File: src/rtl/nes_mem_sched_if.sv
// Loader, NES and SDRAM buses around the memory scheduler.
// master = the surrounding top level, slave = nes_mem_sched.
interface nes_mem_sched_if #(
  parameter int ADDR_W = 22
);
  logic              ld_write;
  logic [ADDR_W-1:0] ld_addr;
  logic [7:0]        ld_data;
  logic              ld_ready;
  logic              ld_overflow;
  logic [ADDR_W-1:0] nes_addr;
  logic              nes_rd_cpu;
  logic              nes_rd_ppu;
  logic              nes_we;
  logic [7:0]        nes_dout;
  logic              sd_clkref;
  logic [24:0]       sd_addr;
  logic              sd_we;
  logic [7:0]        sd_din;
  logic              sd_oeA;
  logic              sd_oeB;

  modport master (
    output ld_write, ld_addr, ld_data, nes_addr, nes_rd_cpu, nes_rd_ppu, nes_we, nes_dout,
    input  ld_ready, ld_overflow, sd_clkref, sd_addr, sd_we, sd_din, sd_oeA, sd_oeB
  );

  modport slave (
    input  ld_write, ld_addr, ld_data, nes_addr, nes_rd_cpu, nes_rd_ppu, nes_we, nes_dout,
    output ld_ready, ld_overflow, sd_clkref, sd_addr, sd_we, sd_din, sd_oeA, sd_oeB
  );
endinterface

File: src/rtl/nes_mem_sched.sv
// NES 4-phase clock-enable and SDRAM port sharing between the ROM loader and the NES core.
// Loader bytes are queued and written one per 4-clock slot; the NES is held in reset until drained.
module nes_mem_sched #(
  parameter int ADDR_W    = 22,
  parameter int FIFO_LOG2 = 2
) (
  input  logic           clk,
  input  logic           reset_n,
  input  logic           downloading,
  input  logic           ext_reset,
  output logic [1:0]     phase,
  output logic           run_nes,
  output logic           reset_nes,
  nes_mem_sched_if.slave bus
);
  localparam int DEPTH = 1 << FIFO_LOG2;

  typedef enum logic [1:0] {IDLE, LOAD, DRAIN, RUN} state_t;

  state_t               state;
  logic [ADDR_W-1:0]    fifo_addr [DEPTH];
  logic [7:0]           fifo_data [DEPTH];
  logic [FIFO_LOG2-1:0] rd_ptr;
  logic [FIFO_LOG2-1:0] wr_ptr;
  logic [FIFO_LOG2:0]   count;
  logic                 wr_pending;
  logic [ADDR_W-1:0]    wr_addr;
  logic [7:0]           wr_data;
  logic                 overflow;

  logic loader_own, slot_end, fifo_empty, fifo_full;
  logic pop, push, drop, load_entry;

  assign loader_own = (state == LOAD) || (state == DRAIN);
  assign slot_end   = (phase == 2'd3);
  assign fifo_empty = (count == '0);
  // count never exceeds DEPTH, so its MSB alone flags a full FIFO
  assign fifo_full  = count[FIFO_LOG2];
  assign pop        = loader_own && slot_end && !fifo_empty;
  assign push       = loader_own && bus.ld_write && (!fifo_full || pop);
  assign drop       = loader_own && bus.ld_write && !push;
  assign load_entry = ((state == IDLE) || (state == RUN)) && downloading;

  always_ff @(posedge clk) begin
    if (!reset_n) begin
      phase      <= 2'd0;
      state      <= IDLE;
      rd_ptr     <= '0;
      wr_ptr     <= '0;
      count      <= '0;
      wr_pending <= 1'b0;
      overflow   <= 1'b0;
    end else begin
      phase <= phase + 2'd1;

      if (push) wr_ptr <= wr_ptr + FIFO_LOG2'(1);
      if (pop)  rd_ptr <= rd_ptr + FIFO_LOG2'(1);
      case ({push, pop})
        2'b10:   count <= count + (FIFO_LOG2+1)'(1);
        2'b01:   count <= count - (FIFO_LOG2+1)'(1);
        default: count <= count;
      endcase

      if (drop)            overflow <= 1'b1;
      else if (load_entry) overflow <= 1'b0;

      // A popped byte stays on the bus for exactly one slot
      if (!loader_own)   wr_pending <= 1'b0;
      else if (slot_end) wr_pending <= !fifo_empty;

      case (state)
        IDLE:    if (downloading) state <= LOAD;
        LOAD:    if (!downloading) state <= (fifo_empty && !wr_pending) ? RUN : DRAIN;
        DRAIN: begin
          if (downloading)                    state <= LOAD;
          else if (fifo_empty && !wr_pending) state <= RUN;
        end
        RUN:     if (downloading) state <= LOAD;
        default: state <= IDLE;
      endcase
    end
  end

  // FIFO storage and the in-flight write carry no reset; ownership gating keeps them off the bus
  always_ff @(posedge clk) begin
    if (push) begin
      fifo_addr[wr_ptr] <= bus.ld_addr;
      fifo_data[wr_ptr] <= bus.ld_data;
    end
    if (pop) begin
      wr_addr <= fifo_addr[rd_ptr];
      wr_data <= fifo_data[rd_ptr];
    end
  end

  assign reset_nes       = (state != RUN) || ext_reset;
  assign run_nes         = slot_end && !reset_nes;
  assign bus.sd_clkref   = phase[1];
  assign bus.ld_ready    = !fifo_full;
  assign bus.ld_overflow = overflow;

  always_comb begin
    bus.sd_addr = '0;
    bus.sd_din  = '0;
    bus.sd_we   = 1'b0;
    bus.sd_oeA  = 1'b0;
    bus.sd_oeB  = 1'b0;
    if (loader_own) begin
      bus.sd_addr = 25'(wr_addr);
      bus.sd_din  = wr_data;
      bus.sd_we   = wr_pending;
    end else if (state == RUN) begin
      bus.sd_addr = 25'(bus.nes_addr);
      bus.sd_din  = bus.nes_dout;
      bus.sd_we   = bus.nes_we;
      bus.sd_oeA  = bus.nes_rd_cpu;
      bus.sd_oeB  = bus.nes_rd_ppu;
    end
  end
endmodule

File: src/flat_wrapper.sv
// flat-port wrapper written by rule: the top's interface ports become plain ports
module nes_mem_sched_flat 
#(
  parameter int ADDR_W    = 22,
  parameter int FIFO_LOG2 = 2
)
  (clk, reset_n, downloading, ext_reset, phase, run_nes, reset_nes, bus_ld_write, bus_ld_addr, bus_ld_data, bus_nes_addr, bus_nes_rd_cpu, bus_nes_rd_ppu, bus_nes_we, bus_nes_dout, bus_ld_ready, bus_ld_overflow, bus_sd_clkref, bus_sd_addr, bus_sd_we, bus_sd_din, bus_sd_oeA, bus_sd_oeB);
  nes_mem_sched_if #(.ADDR_W(ADDR_W)) bus_i ();
  input  logic clk;
  input  logic reset_n;
  input  logic downloading;
  input  logic ext_reset;
  output logic [1:0] phase;
  output logic run_nes;
  output logic reset_nes;
  input wire logic [$bits(bus_i.ld_write)-1:0] bus_ld_write;
  input wire logic [$bits(bus_i.ld_addr)-1:0] bus_ld_addr;
  input wire logic [$bits(bus_i.ld_data)-1:0] bus_ld_data;
  input wire logic [$bits(bus_i.nes_addr)-1:0] bus_nes_addr;
  input wire logic [$bits(bus_i.nes_rd_cpu)-1:0] bus_nes_rd_cpu;
  input wire logic [$bits(bus_i.nes_rd_ppu)-1:0] bus_nes_rd_ppu;
  input wire logic [$bits(bus_i.nes_we)-1:0] bus_nes_we;
  input wire logic [$bits(bus_i.nes_dout)-1:0] bus_nes_dout;
  output wire logic [$bits(bus_i.ld_ready)-1:0] bus_ld_ready;
  output wire logic [$bits(bus_i.ld_overflow)-1:0] bus_ld_overflow;
  output wire logic [$bits(bus_i.sd_clkref)-1:0] bus_sd_clkref;
  output wire logic [$bits(bus_i.sd_addr)-1:0] bus_sd_addr;
  output wire logic [$bits(bus_i.sd_we)-1:0] bus_sd_we;
  output wire logic [$bits(bus_i.sd_din)-1:0] bus_sd_din;
  output wire logic [$bits(bus_i.sd_oeA)-1:0] bus_sd_oeA;
  output wire logic [$bits(bus_i.sd_oeB)-1:0] bus_sd_oeB;
  assign bus_i.ld_write = bus_ld_write;
  assign bus_i.ld_addr = bus_ld_addr;
  assign bus_i.ld_data = bus_ld_data;
  assign bus_i.nes_addr = bus_nes_addr;
  assign bus_i.nes_rd_cpu = bus_nes_rd_cpu;
  assign bus_i.nes_rd_ppu = bus_nes_rd_ppu;
  assign bus_i.nes_we = bus_nes_we;
  assign bus_i.nes_dout = bus_nes_dout;
  assign bus_ld_ready = bus_i.ld_ready;
  assign bus_ld_overflow = bus_i.ld_overflow;
  assign bus_sd_clkref = bus_i.sd_clkref;
  assign bus_sd_addr = bus_i.sd_addr;
  assign bus_sd_we = bus_i.sd_we;
  assign bus_sd_din = bus_i.sd_din;
  assign bus_sd_oeA = bus_i.sd_oeA;
  assign bus_sd_oeB = bus_i.sd_oeB;
  nes_mem_sched #(.ADDR_W(ADDR_W), .FIFO_LOG2(FIFO_LOG2)) u_core (.clk(clk), .reset_n(reset_n), .downloading(downloading), .ext_reset(ext_reset), .phase(phase), .run_nes(run_nes), .reset_nes(reset_nes), .bus(bus_i));
endmodule
File: config.mk
export PLATFORM = ihp-sg13g2
export DESIGN_NAME = nes_mem_sched_flat
export DESIGN_NICKNAME = d
export VERILOG_FILES = /design/src/rtl/nes_mem_sched_if.sv /design/src/rtl/nes_mem_sched.sv /design/src/flat_wrapper.sv
export SDC_FILE = /design/constraint.sdc
export NUM_CORES = 1
export LEC_CHECK = 0
export BUFFER_PORTS_ARGS = -buffer_cell sg13g2_buf_2
export CORE_MARGIN = 20
export CORE_UTILIZATION = 35
export CTS_CLUSTER_DIAMETER = 100
export CTS_CLUSTER_SIZE = 4
export DETAILED_ROUTE_END_ITERATION = 16
export SYNTH_ARGS = -nofsm -noshare
export SYNTH_HDL_FRONTEND = slang
export SYNTH_SLANG_ARGS = --single-unit
File: constraint.sdc
create_clock -name clk -period 1.5 [get_ports clk]
set_input_delay 0.3 -clock clk [delete_from_list [all_inputs] [get_ports clk]]
set_output_delay 0.3 -clock clk [all_outputs]
set_load 0.02 [all_outputs]
# [Word-level counts from Yosys, hierarchy flattened]
# Memory sizes are Yosys's and may differ from the RTL's. A register that Yosys moved wholly into a read port is not among the register bits.
# Cells that the tools add are included.
[op_classes] addsub=5 eq_ne=10 muxes=21 n_reduce_logical=24
[ops] cell="25-bit 2-to-1 mux" count=1
[ops] cell="22-bit 2-to-1 mux" count=1
[ops] cell="8-bit 2-to-1 mux" count=2
[ops] cell="1-bit 2-to-1 mux" count=11
[ops] cell="2-bit equality test, second input constant" count=4
[ops] cell="1-bit logical AND" count=8
[ops] cell="2-bit 2-to-1 mux" count=4
[ops] cell="2-bit by 1-bit adder with 2-bit output, second input constant" count=3
[ops] cell="2-bit case mux with 3 select lines" count=1
[ops] cell="3-bit case mux with 2 select lines" count=1
[ops] cell="1-bit zero test" count=5
[ops] cell="2-bit by 1-bit equality test with 1-bit output, second input constant" count=2
[ops] cell="1-bit logical OR" count=4
[ops] cell="2-bit != test, second input constant" count=2
[ops] cell="2-bit nonzero test" count=2
[ops] cell="3-bit by 1-bit adder with 3-bit output, second input constant" count=1
[ops] cell="3-bit zero test" count=1
[ops] cell="3-bit != test, second input constant" count=1
[ops] cell="3-bit AND reduction" count=1
[ops] cell="3-bit by 1-bit subtractor with 3-bit output, second input constant" count=1
[ops] cell="2-bit zero test" count=1
[ops] cell="2-bit by 1-bit != test with 1-bit output, second input constant" count=1
[ops] cell="2-bit AND reduction" count=1
[ops] cell="2-bit OR reduction" count=1
[word_totals] regBits=13 ram_bits=120 inputBits=68 out_inout_bits=43 word_cells=69 mem_count=2
[memory_table] memory="u_core.fifo_addr" words=4 width=22 read_ports=1 rd_clocked_by_memory_dff=1 wr=1 line_no="nes_mem_sched.sv:21" source="logic [ADDR_W-1:0] fifo_addr [DEPTH];"
[memory_table] memory="u_core.fifo_data" words=4 width=8 read_ports=1 rd_clocked_by_memory_dff=1 wr=1 line_no="nes_mem_sched.sv:22" source="logic [7:0] fifo_data [DEPTH];"

# [Depth between registers and ports, before layout]
# Gate-level depths: netlist of the first run.
[logic_depth] ltp_word=9 depth_mapped=8 ltp_nobuf=4

# [Least setup slack after synthesis of the first run]
# Ideal clock, no wire load.
[synth_timing] path_kind="register to output" from="reg u_core.state[0]" to="out run_nes" arrival_ps=1024 required_ps=1200 setup_slack_ps=176 stages_incl_launch_ff=6 n_path_buf=3 cell_sequence="dfrbpq_1 buf_2 buf_2 buf_1 nand3b_1 nor2_1"
[synth_via] elab_chain_cells=4
[synth_lines] element="from (decl)" line_no="nes_mem_sched.sv:20" source="state_t state;"
[synth_lines] element="from (signal assigned)" line_no="nes_mem_sched.sv:73" source="LOAD: if (!downloading) state <= (fifo_empty && !wr_pending) ? RUN : DRAIN;"
[synth_lines] element="2-bit != test" line_no="nes_mem_sched.sv:96" source="assign reset_nes = (state != RUN) || ext_reset;"
[synth_lines] element="1-bit logical OR" line_no="nes_mem_sched.sv:96"
[synth_lines] element="named net reset_nes" line_no="flat_wrapper.sv:15" source="output logic reset_nes;"
[synth_lines] element="1-bit zero test" line_no="nes_mem_sched.sv:97" source="assign run_nes = slot_end && !reset_nes;"
[synth_lines] element="1-bit logical AND" line_no="nes_mem_sched.sv:97"
[synth_lines] element="to (decl)" line_no="flat_wrapper.sv:14" source="output logic run_nes;"
# The timed path passes the listed nets, and every way through them passes these cells.

# [Worst setup path in the final report of the first run]
[layout_timing] from="reg u_core.state[0]" to="out bus_sd_addr[13]"
[layout_via] elab_chain_cells=3 elab_cells_between_ends=6 cone_classes="eq/ne (3); mux (2); reduce/logical (1)"
[layout_lines] element="2-bit equality test, or another cell as far along" line_no="nes_mem_sched.sv:112" source="end else if (state == RUN) begin"
[layout_lines] element="22-bit 2-to-1 mux / 1-bit logical OR (equally long branches)" line_no="nes_mem_sched.sv:112, nes_mem_sched.sv:34"
[layout_lines] element="25-bit 2-to-1 mux (*)" line_no="nes_mem_sched.sv:108" source="if (loader_own) begin"
[layout_lines] element="to (decl)" line_no="flat_wrapper.sv:27" source="output wire logic [$bits(bus_i.sd_addr)-1:0] bus_sd_addr;"
# Mark *: on every way between the ends. The rest lies on a longest branch, timed or not.

==> flow_metrics.env, run 1 <==
export IMPL_arrival_ps=1220
export IMPL_post_route_min_period_ps=1525
export IMPL_drc=0
export IMPL_wl_per_cell_um=28.76
export IMPL_ys_seq_elements=163
export IMPL_clock_sinks=163
export IMPL_totalWireLength_um=26140
export IMPL_cp_top_family="buffers and inverters"
export IMPL_end_kind="primary output"
export IMPL_crit_type="reg -> out"
export IMPL_drive_gt1_share_pct=23.21
export IMPL_skew_ps=4.131
export IMPL_hold_buffers=0
export IMPL_placementRows=52
export IMPL_dieArea_mm2=0.05897
export IMPL_ys_types=33
export IMPL_cts_buffers=49
export IMPL_timing_final_crit_share_pct=101.6
export IMPL_powerDensity_mw_per_mm2=738.5
export IMPL_yosysMostFrequentCell="mux2_1"
export IMPL_tritoncts="built"
export IMPL_drt_iter0_drc=134
export IMPL_ys_warn_count=1
export IMPL_path_clk_slew_ps=20
export IMPL_max_stage_delay_ps=210
export IMPL_grt_use_metal4_pct=0.08886
export IMPL_syn_area_mm2=0.01440
export IMPL_dr_pass1_iters=4
export IMPL_drv_slew=0
export IMPL_die_w_um=242.8
export IMPL_fmax_mhz=655.9
export IMPL_die_h_um=242.8
export IMPL_insertion_delay_ps=370
export IMPL_rsz0062_at_grt="true"
export IMPL_grt_pass1_wl_um=39410
export IMPL_avgSynthCellArea_um2=25.62
export IMPL_synth_common_cells="mux2_1, dfrbpq_1, inv_1"
export IMPL_startpoint_type="flip-flop"
export IMPL_setup_viol=24
export IMPL_cp_buffers_inverters=5
export IMPL_drv_fanout=1
export IMPL_fin_util_pct=46.54
export IMPL_core_mm2=0.03982
export IMPL_cp_common_cell="buf_8"
export IMPL_grt_pass1_vias=5544
export IMPL_hold_viol=0
export IMPL_cap_violations=0
export IMPL_clock_path_buffers=3
export IMPL_leakage_nw=1470
export IMPL_slew_headroom_pct=87.16
export IMPL_hold_path_class="in -> reg"
export IMPL_antenna_cells=0
export IMPL_grt_usage_pct=5.963
export IMPL_worstMarginPinSlew_ps=321.9
export IMPL_gp_congestion=0.4843
export IMPL_cts_root_buf="buf_8"
export IMPL_nNetsFinal=976
export IMPL_synthCells=562
export IMPL_synth_flop_cell="dfrbpq_1"
export IMPL_areaGrowthSynthToFinish_pct=28.68
export IMPL_synth_top_area_cell="dfrbpq_1"
export IMPL_finalWorstSetupSlack_ps=-24.57
export IMPL_seqCellArea_mm2=0.007989
export IMPL_grt_use_metal2_pct=13.97
export IMPL_worstPathMaxFanout=7
export IMPL_vias_per_cell=5.329
export IMPL_vdd_drop_max_v=0.02264
export IMPL_initial_core_util_pct=36.16
export IMPL_multi_input_area_mm2=0.005436
export IMPL_num_vias=4844
export IMPL_cp_slowest_cell="dfrbpq_2"
export IMPL_io_pins=111
export IMPL_finalSetupTns_ps=-289.8
export IMPL_ctsHtreeMaxLevel=5
export IMPL_wl_metal2_um=14010
export IMPL_metal3_usage_pct=10.17
export IMPL_fill_cells=2257
export IMPL_violations="max-fanout violations, negative setup slack"
export IMPL_status="finished, violations left"
export IMPL_place_hpwl_um=19590
export IMPL_antenna_found_initial=0
export IMPL_synth_top_cell_area_share_pct=55.46
export IMPL_crit_required_ps=1200
export IMPL_antenna_left=0
export IMPL_grt_overflow_total=0
export IMPL_nWellTaps=0
export IMPL_metal4_length_um=145
export IMPL_netlist_top_cells_area="dfrbpq_1, mux2_1, mux4_1, a22oi_1, buf_16"
export IMPL_ys_seq_area_share_pct=55.46
export IMPL_portBuffers=107
export IMPL_cp_cell_sequence="buf_2 -> buf_8 -> buf_8 -> mux2_1 -> a22oi_1 -> inv_1 -> buf_8"
export IMPL_grt_max_degree=17
export IMPL_wl_metal3_um=11990
export IMPL_busiest_layer="Metal2"
power breakdown:
| part | switching [mW] | internal (mW) |
|---|---|---|
| Clock | 1.43 | 3.17 |
| Combinational | 0.498 | 1.02 |
| Sequential | 0.357 | 7.21 |
| Total | 2.29 | 11.4 |
cells in the final DEF (no fill, tap or decap), types with 3 or more instances in the layout:
cell,n
xnor2_1,5
buf_1,28
nor2_1,11
mux2_1,182
a22oi_1,31
inv_1,39
dfrbpq_1,161
tielo,3
buf_16,18
nand2b_1,3
buf_2,112
a21oi_1,8
nor4_1,3
nand3_1,5
nor3_1,5
buf_8,62
a21o_1,3
mux4_1,30
and2_1,3
buf_4,12
tiehi,163
state kept, by name (all words and copies together) (netlist names):
name                    count
u_core.state                2
u_core.wr_pending           1
u_core.bus.ld_overflow      1
u_core.phase                2
u_core.fifo_addr           88
u_core.rd_ptr               2
u_core.wr_addr             22
u_core.count                3
u_core.fifo_data           32
u_core.wr_ptr               2
u_core.wr_data              8
final timing paths:
path                                        from                                   to  slack, ps  cells after the start
max                 u_core.state[0]$_SDFFE_PN0P_                      bus_sd_addr[13]        -20                      7
max reg2reg         u_core.state[0]$_SDFFE_PN0P_    u_core.fifo_addr[3][11]$_DFFE_PP_        130                      8
min reg2reg  u_core.bus.ld_overflow$_SDFFE_PN0P_  u_core.bus.ld_overflow$_SDFFE_PN0P_        290                      2
min                                  downloading         u_core.state[1]$_SDFFE_PN0P_         90                      2
per-stage QoR:
step                      instances  total power [mW]  instance area, µm²  setup WS, ps  hold slack, ps
after floorplan                 726             8.602               15590         175.7           298.7
after global placement          845             8.965               16370         30.98           291.5
after detailed placement        845             8.999               16370        -45.08           287.2
after CTS                       903             13.72               18330        -68.57           61.46
after global routing            909             14.15               18530        -127.4           57.12
final                           909             13.68               18530        -24.57           90.30
final cells by class:
type | count | share of cell area (%)
tie | 166 | 6.502
clock inverter | 3 | 0.08813
clock buffer | 49 | 8.118
multi-input combinational | 307 | 29.34
inverter | 38 | 1.136
sequential | 163 | 43.12
timing repair buffer | 183 | 11.70
kinds of logic after synthesis:
logic type / after synthesis / synth area share (%)
buf+inv: 90 / 6.717
mux: 212 / 30.87
flops: 163 / 55.46
xor+xnor: 5 / 0.5041
other cells: 2 / 0.1008
simple gates: 45 / 3.012
compound gates: 45 / 3.331
repair_timing:
| action | CTS | global route |
|---|---|---|
| pin swaps | 7 | 16 |
| setup endpoints to repair | 81 | 108 |
| setup buffers | 6 | 6 |
| resized for setup | 49 | 16 |
per-layer routing:
metal / up-vias / share of wire (%)
Metal5: - / 0
Metal4: 0 / 0.55
Metal3: 20 / 46
Metal2: 2097 / 54
Metal1: 2727 / -
Note: power is estimated with default switching activity, not from simulation.
==> inputs of run 2 (changes only) <==
PLACE_DENSITY_LB_ADDON = 0.25   (was default)
==> flow_metrics.env, run 2 (synthesis results as in run 1) <==
export IMPL_grt_max_degree=17
export IMPL_arrival_ps=1190
export IMPL_num_vias=4865
export IMPL_drv_fanout=1
export IMPL_powerDensity_mw_per_mm2=724.4
export IMPL_grt_usage_pct=5.899
export IMPL_worstPathMaxFanout=8
export IMPL_cts_root_buf="buf_8"
export IMPL_totalWireLength_um=25990
export IMPL_hold_path_class="in -> reg"
export IMPL_seq_power_share_pct=55.2
export IMPL_die_w_um=242.8
export IMPL_nWellTaps=0
export IMPL_cp_buffers_inverters=5
export IMPL_combPwrFrac_pct=11.3
export IMPL_tritoncts="built"
export IMPL_stdcell_count=914
export IMPL_netSwitchingFraction_pct=16.58
export IMPL_fill_cells=2227
export IMPL_placementRows=52
export IMPL_place_hpwl_um=19550
export IMPL_p_sw_mw=2.269
export IMPL_wl_metal2_um=13420
export IMPL_initial_core_util_pct=36.16
export IMPL_setup_viol=0
export IMPL_wl_per_cell_um=28.44
export IMPL_p_clk_share_pct=33.5
export IMPL_finalSetupTns_ps=0
export IMPL_nNetsFinal=981
export IMPL_dr_pass1_iters=4
export IMPL_fmax_mhz=669.1
export IMPL_clock_path_buffers=3
export IMPL_crit_type="reg -> out"
export IMPL_crit_required_ps=1200
export IMPL_end_kind="primary output"
export IMPL_drc=0
export IMPL_max_stage_delay_ps=210
export IMPL_clock_sinks=163
export IMPL_cp_cell_sequence="buf_8 -> buf_16 -> buf_16 -> mux2_1 -> a22oi_1 -> inv_1 -> buf_8"
export IMPL_io_pins=111
export IMPL_largest_reg_flops=88
export IMPL_antenna_left=0
export IMPL_die_h_um=242.8
export IMPL_vdd_drop_max_v=0.01458
export IMPL_post_route_min_period_ps=1495
export IMPL_dieArea_mm2=0.05897
export IMPL_core_mm2=0.03982
export IMPL_wl_metal3_um=12360
export IMPL_ctsHtreeMaxLevel=5
export IMPL_vias_per_cell=5.323
export IMPL_antenna_found_initial=0
export IMPL_skew_ps=4.847
export IMPL_rsz0062_at_grt="true"
export IMPL_gp_congestion=0.5032
export IMPL_final_common_cell="mux2_1"
export IMPL_path_clk_slew_ps=30
export IMPL_grt_pass1_wl_um=39140
export IMPL_leakage_nw=1458
export IMPL_top_register="u_core.fifo_addr"
export IMPL_status="finished, violations left"
export IMPL_place_ws_ps=-30.43
export IMPL_cap_violations=0
export IMPL_violations="max-fanout violations"
export IMPL_reg_top3="u_core.fifo_addr (88), u_core.fifo_data (32), u_core.wr_addr (22)"
export IMPL_finalWorstSetupSlack_ps=5.422
export IMPL_grt_overflow_total=0
export IMPL_drt_iter0_drc=134
export IMPL_antenna_cells=0
export IMPL_p_int_mw=11.42
export IMPL_metal4_length_um=212
export IMPL_whs_ps=74.53
export IMPL_mostFrequentLayoutCells="mux2_1, tiehi, dfrbpq_1"
export IMPL_portBuffers=107
export IMPL_drive_gt1_share_pct=24.29
export IMPL_drv_slew=0
export IMPL_power_total_mw=13.69
export IMPL_timing_final_crit_share_pct=99.64
export IMPL_areaGrowthSynthToFinish_pct=31.20
export IMPL_cts_buffers=49
export IMPL_slew_headroom_pct=87.83
export IMPL_insertion_delay_ps=370
export IMPL_worstMarginPinSlew_ps=305.0
export IMPL_dp_cells=853
export IMPL_hold_buffers=0
export IMPL_cp_top_family="buffers and inverters"
export IMPL_startpoint_type="flip-flop"
export IMPL_dpl_instance_area_mm2=0.01664
export IMPL_cp_slowest_cell="dfrbpq_2"
export IMPL_final_area_mm2=0.01889
export IMPL_grt_pass1_vias=5498
export IMPL_fin_util_pct=47.45
export IMPL_hold_viol=0
-- run 2: cell count changes in the layout (fill, tap and decap cells not counted), sizes merged --
cell	before	now
buf	232	237
-- run 2: layer usage --
layer	share of wire [%]	vias up	GRT usage (%)
Metal1	-	2737	-
Metal2	52	2096	13.48
Metal3	48	32	10.40
Metal4	0.82	0	0
Metal5	0	-	0
-- run 2: timing repair --
item	in CTS	in global routing
setup buffers	6	3
pin swaps	7	17
setup endpoints to repair	93	102
gates resized for setup	45	25
-- run 2: cell type report --
class / instances / area [µm²] / area share [%]
clock inverters: 3 / 16.33 / 0.08644
flip-flops and latches: 163 / 7989 / 42.29
repair buffers: 188 / 2533 / 13.41
inverters: 38 / 208.7 / 1.104
multi-input cells: 307 / 5436 / 28.77
tie cells: 166 / 1205 / 6.377
clock buffers: 49 / 1504 / 7.962
-- run 2: path summary, 6_finish.rpt --
path,depth (start not counted),slack [ps],endpoint,from
hold reg to reg,2,300,u_core.bus.ld_overflow$_SDFFE_PN0P_,u_core.bus.ld_overflow$_SDFFE_PN0P_
hold / removal,2,70,u_core.state[1]$_SDFFE_PN0P_,downloading
setup / recovery,7,5,bus_sd_addr[20],u_core.state[0]$_SDFFE_PN0P_
setup reg to reg,10,100,u_core.fifo_data[2][3]$_DFFE_PP_,u_core.state[0]$_SDFFE_PN0P_
-- run 2: power by group through the flow --
stage                     combinational [mW]  clock (mW)  sequential (mW)
after global routing                    1.69        4.83             7.64
after floorplan                         1.13           0             7.47
final                                   1.55        4.58             7.56
after CTS                               1.50        4.64             7.57
after detailed placement                1.38           0             7.62
after global placement                  1.37           0             7.61
==> inputs of run 3 (changes only) <==
CORE_UTILIZATION = 58   (was 35)
PLACE_DENSITY = 0.92   (was default)
PLACE_DENSITY_LB_ADDON = default   (was 0.25)
==> flow_metrics.env, run 3 (synthesis results as in run 1) <==
export IMPL_vdd_drop_max_v=0.01255
export IMPL_arrival_ps=1890
export IMPL_drc=0
export IMPL_drive_gt1_share_pct=24.65
export IMPL_startpoint_type="flip-flop"
export IMPL_num_vias=5828
export IMPL_skew_ps=8.435
export IMPL_drv_slew=0
export IMPL_stdcell_count=925
export IMPL_rsz0062_at_grt="true"
export IMPL_timing_final_crit_share_pct=109.7
export IMPL_drv_fanout=1
export IMPL_core_mm2=0.02373
export IMPL_largest_reg_flops=88
export IMPL_clock_sinks=163
export IMPL_fmax_mhz=608.0
export IMPL_combPwrFrac_pct=12.0
export IMPL_cts_buffers=49
export IMPL_whs_ps=104.7
export IMPL_antenna_found_initial=0
export IMPL_crit_required_ps=1740
export IMPL_mostFrequentLayoutCells="mux2_1, tiehi, dfrbpq_1"
export IMPL_grt_pass1_vias=5910
export IMPL_grt_max_degree=17
export IMPL_tritoncts="built"
export IMPL_post_route_min_period_ps=1645
export IMPL_vias_per_cell=6.301
export IMPL_cp_startpoint="u_core.state[0]$_SDFFE_PN0P_"
export IMPL_crit_type="reg -> reg"
export IMPL_nWellTaps=0
export IMPL_p_int_mw=11.43
export IMPL_clock_path_buffers=3
export IMPL_final_common_cell="mux2_1"
export IMPL_worstMarginPinSlew_ps=373.9
export IMPL_initial_core_util_pct=60.67
export IMPL_dp_cells=848
export IMPL_reg_top3="u_core.fifo_addr (88), u_core.fifo_data (32), u_core.wr_addr (22)"
export IMPL_antenna_left=0
export IMPL_gp_congestion=0.5586
export IMPL_top_register="u_core.fifo_addr"
export IMPL_min_from="downloading"
export IMPL_areaGrowthSynthToFinish_pct=31.43
export IMPL_path_clk_slew_ps=30
export IMPL_grt_pass1_wl_um=45480
export IMPL_nNetsFinal=992
export IMPL_cts_root_buf="buf_8"
export IMPL_placementRows=40
export IMPL_grt_overflow_total=0
export IMPL_cap_violations=0
export IMPL_io_pins=111
export IMPL_grt_usage_pct=10.33
export IMPL_reg2reg_from="u_core.state[0]$_SDFFE_PN0P_"
export IMPL_violations="max-fanout violations, negative setup slack"
export IMPL_drt_iter0_drc=427
export IMPL_dr_pass1_iters=4
export IMPL_wl_per_cell_um=35.65
export IMPL_seq_power_share_pct=54.6
export IMPL_die_w_um=197.6
export IMPL_end_kind="flip-flop"
export IMPL_p_sw_mw=2.605
export IMPL_hold_buffers=0
export IMPL_insertion_delay_ps=370
export IMPL_slew_headroom_pct=85.09
export IMPL_netSwitchingFraction_pct=18.56
export IMPL_status="finished, violations left"
export IMPL_setup_viol=31
export IMPL_place_hpwl_um=20200
export IMPL_dieArea_mm2=0.03903
export IMPL_antenna_cells=0
export IMPL_p_clk_share_pct=33.4
export IMPL_ctsHtreeMaxLevel=5
export IMPL_powerDensity_mw_per_mm2=741.7
export IMPL_leakage_nw=494.7
export IMPL_portBuffers=107
export IMPL_hold_path_class="in -> reg"
export IMPL_hold_viol=0
export IMPL_totalWireLength_um=32980
export IMPL_worstPathMaxFanout=8
export IMPL_finalWorstSetupSlack_ps=-144.8
export IMPL_die_h_um=197.6
==> run 3: cell count changes in the layout (fill, tap and decap cells not counted), sizes merged <==
cell / delta
buf: +11
==> run 3: layer usage <==
metal   vias up  track usage [%]  wire length (µm)
Metal5        -                0                 0
Metal3      236            14.63             12870
Metal2     2833            28.10             18550
Metal4        0           0.1593              1563
Metal1     2759                -                 -
==> run 3: stage by stage <==
| step | utilization (%) | instance area, µm² | setup TNS (ps) | power [mW] | worst slack (ps) |
|---|---|---|---|---|---|
| detailed placement | 69.23 | 16430 | 0 | 9.040 | 14.44 |
| CTS | 77.88 | 18480 | -597.2 | 13.81 | -61.39 |
| global route | 79.74 | 18920 | -4863 | 14.39 | -234.5 |
| global placement | 69.23 | 16430 | 0 | 8.907 | 61.23 |
| finish | 79.74 | 18920 | -1012 | 14.04 | -144.8 |
| floorplan | - | 15590 | 0 | 8.602 | 175.7 |
==> run 3: worst max-delay path: stages, from the launching register on <==
cell	delay, ps
dfrbpq_2	240
buf_8	110
buf_1	80
buf_8	80
xnor2_1	170
buf_1	190
nor4_1	350
xnor2_1	220
nor2_1	70
==> run 3: repair_timing <==
action / CTS / global route
setup endpoints to repair: 62 / 167
gates resized for setup: 52 / 51
pin swaps: 12 / 16
setup buffers: 12 / 14
==> run 3: final cells by class <==
type	count	area (µm²)
tie	166	1205
fill	744	4808
multi-input combinational	307	5443
inverter	38	212.3
sequential	163	7989
clock buffer	49	1504
timing repair buffer	199	2555
clock inverter	3	16.33
==> run 3: power by group through the flow <==
stage | Clock [mW] | Sequential, mW | Combinational (mW)
6_report | 4.69 | 7.66 | 1.68
5_1_grt | 4.88 | 7.72 | 1.79
4_1_cts | 4.63 | 7.62 | 1.56
3_5_place_dp | 0 | 7.65 | 1.39
3_3_place_gp | 0 | 7.58 | 1.33
2_1_floorplan | 0 | 7.47 | 1.13
==> run 3: path summary, 6_finish.rpt <==
check	slack, ps	to	cells past startpoint
setup / recovery	-140	u_core.rd_ptr[1]$_SDFFE_PN0P_	8
hold reg to reg	290	u_core.bus.ld_overflow$_SDFFE_PN0P_	2
hold / removal	100	u_core.state[1]$_SDFFE_PN0P_	2
setup reg to reg	-140	u_core.rd_ptr[1]$_SDFFE_PN0P_	8
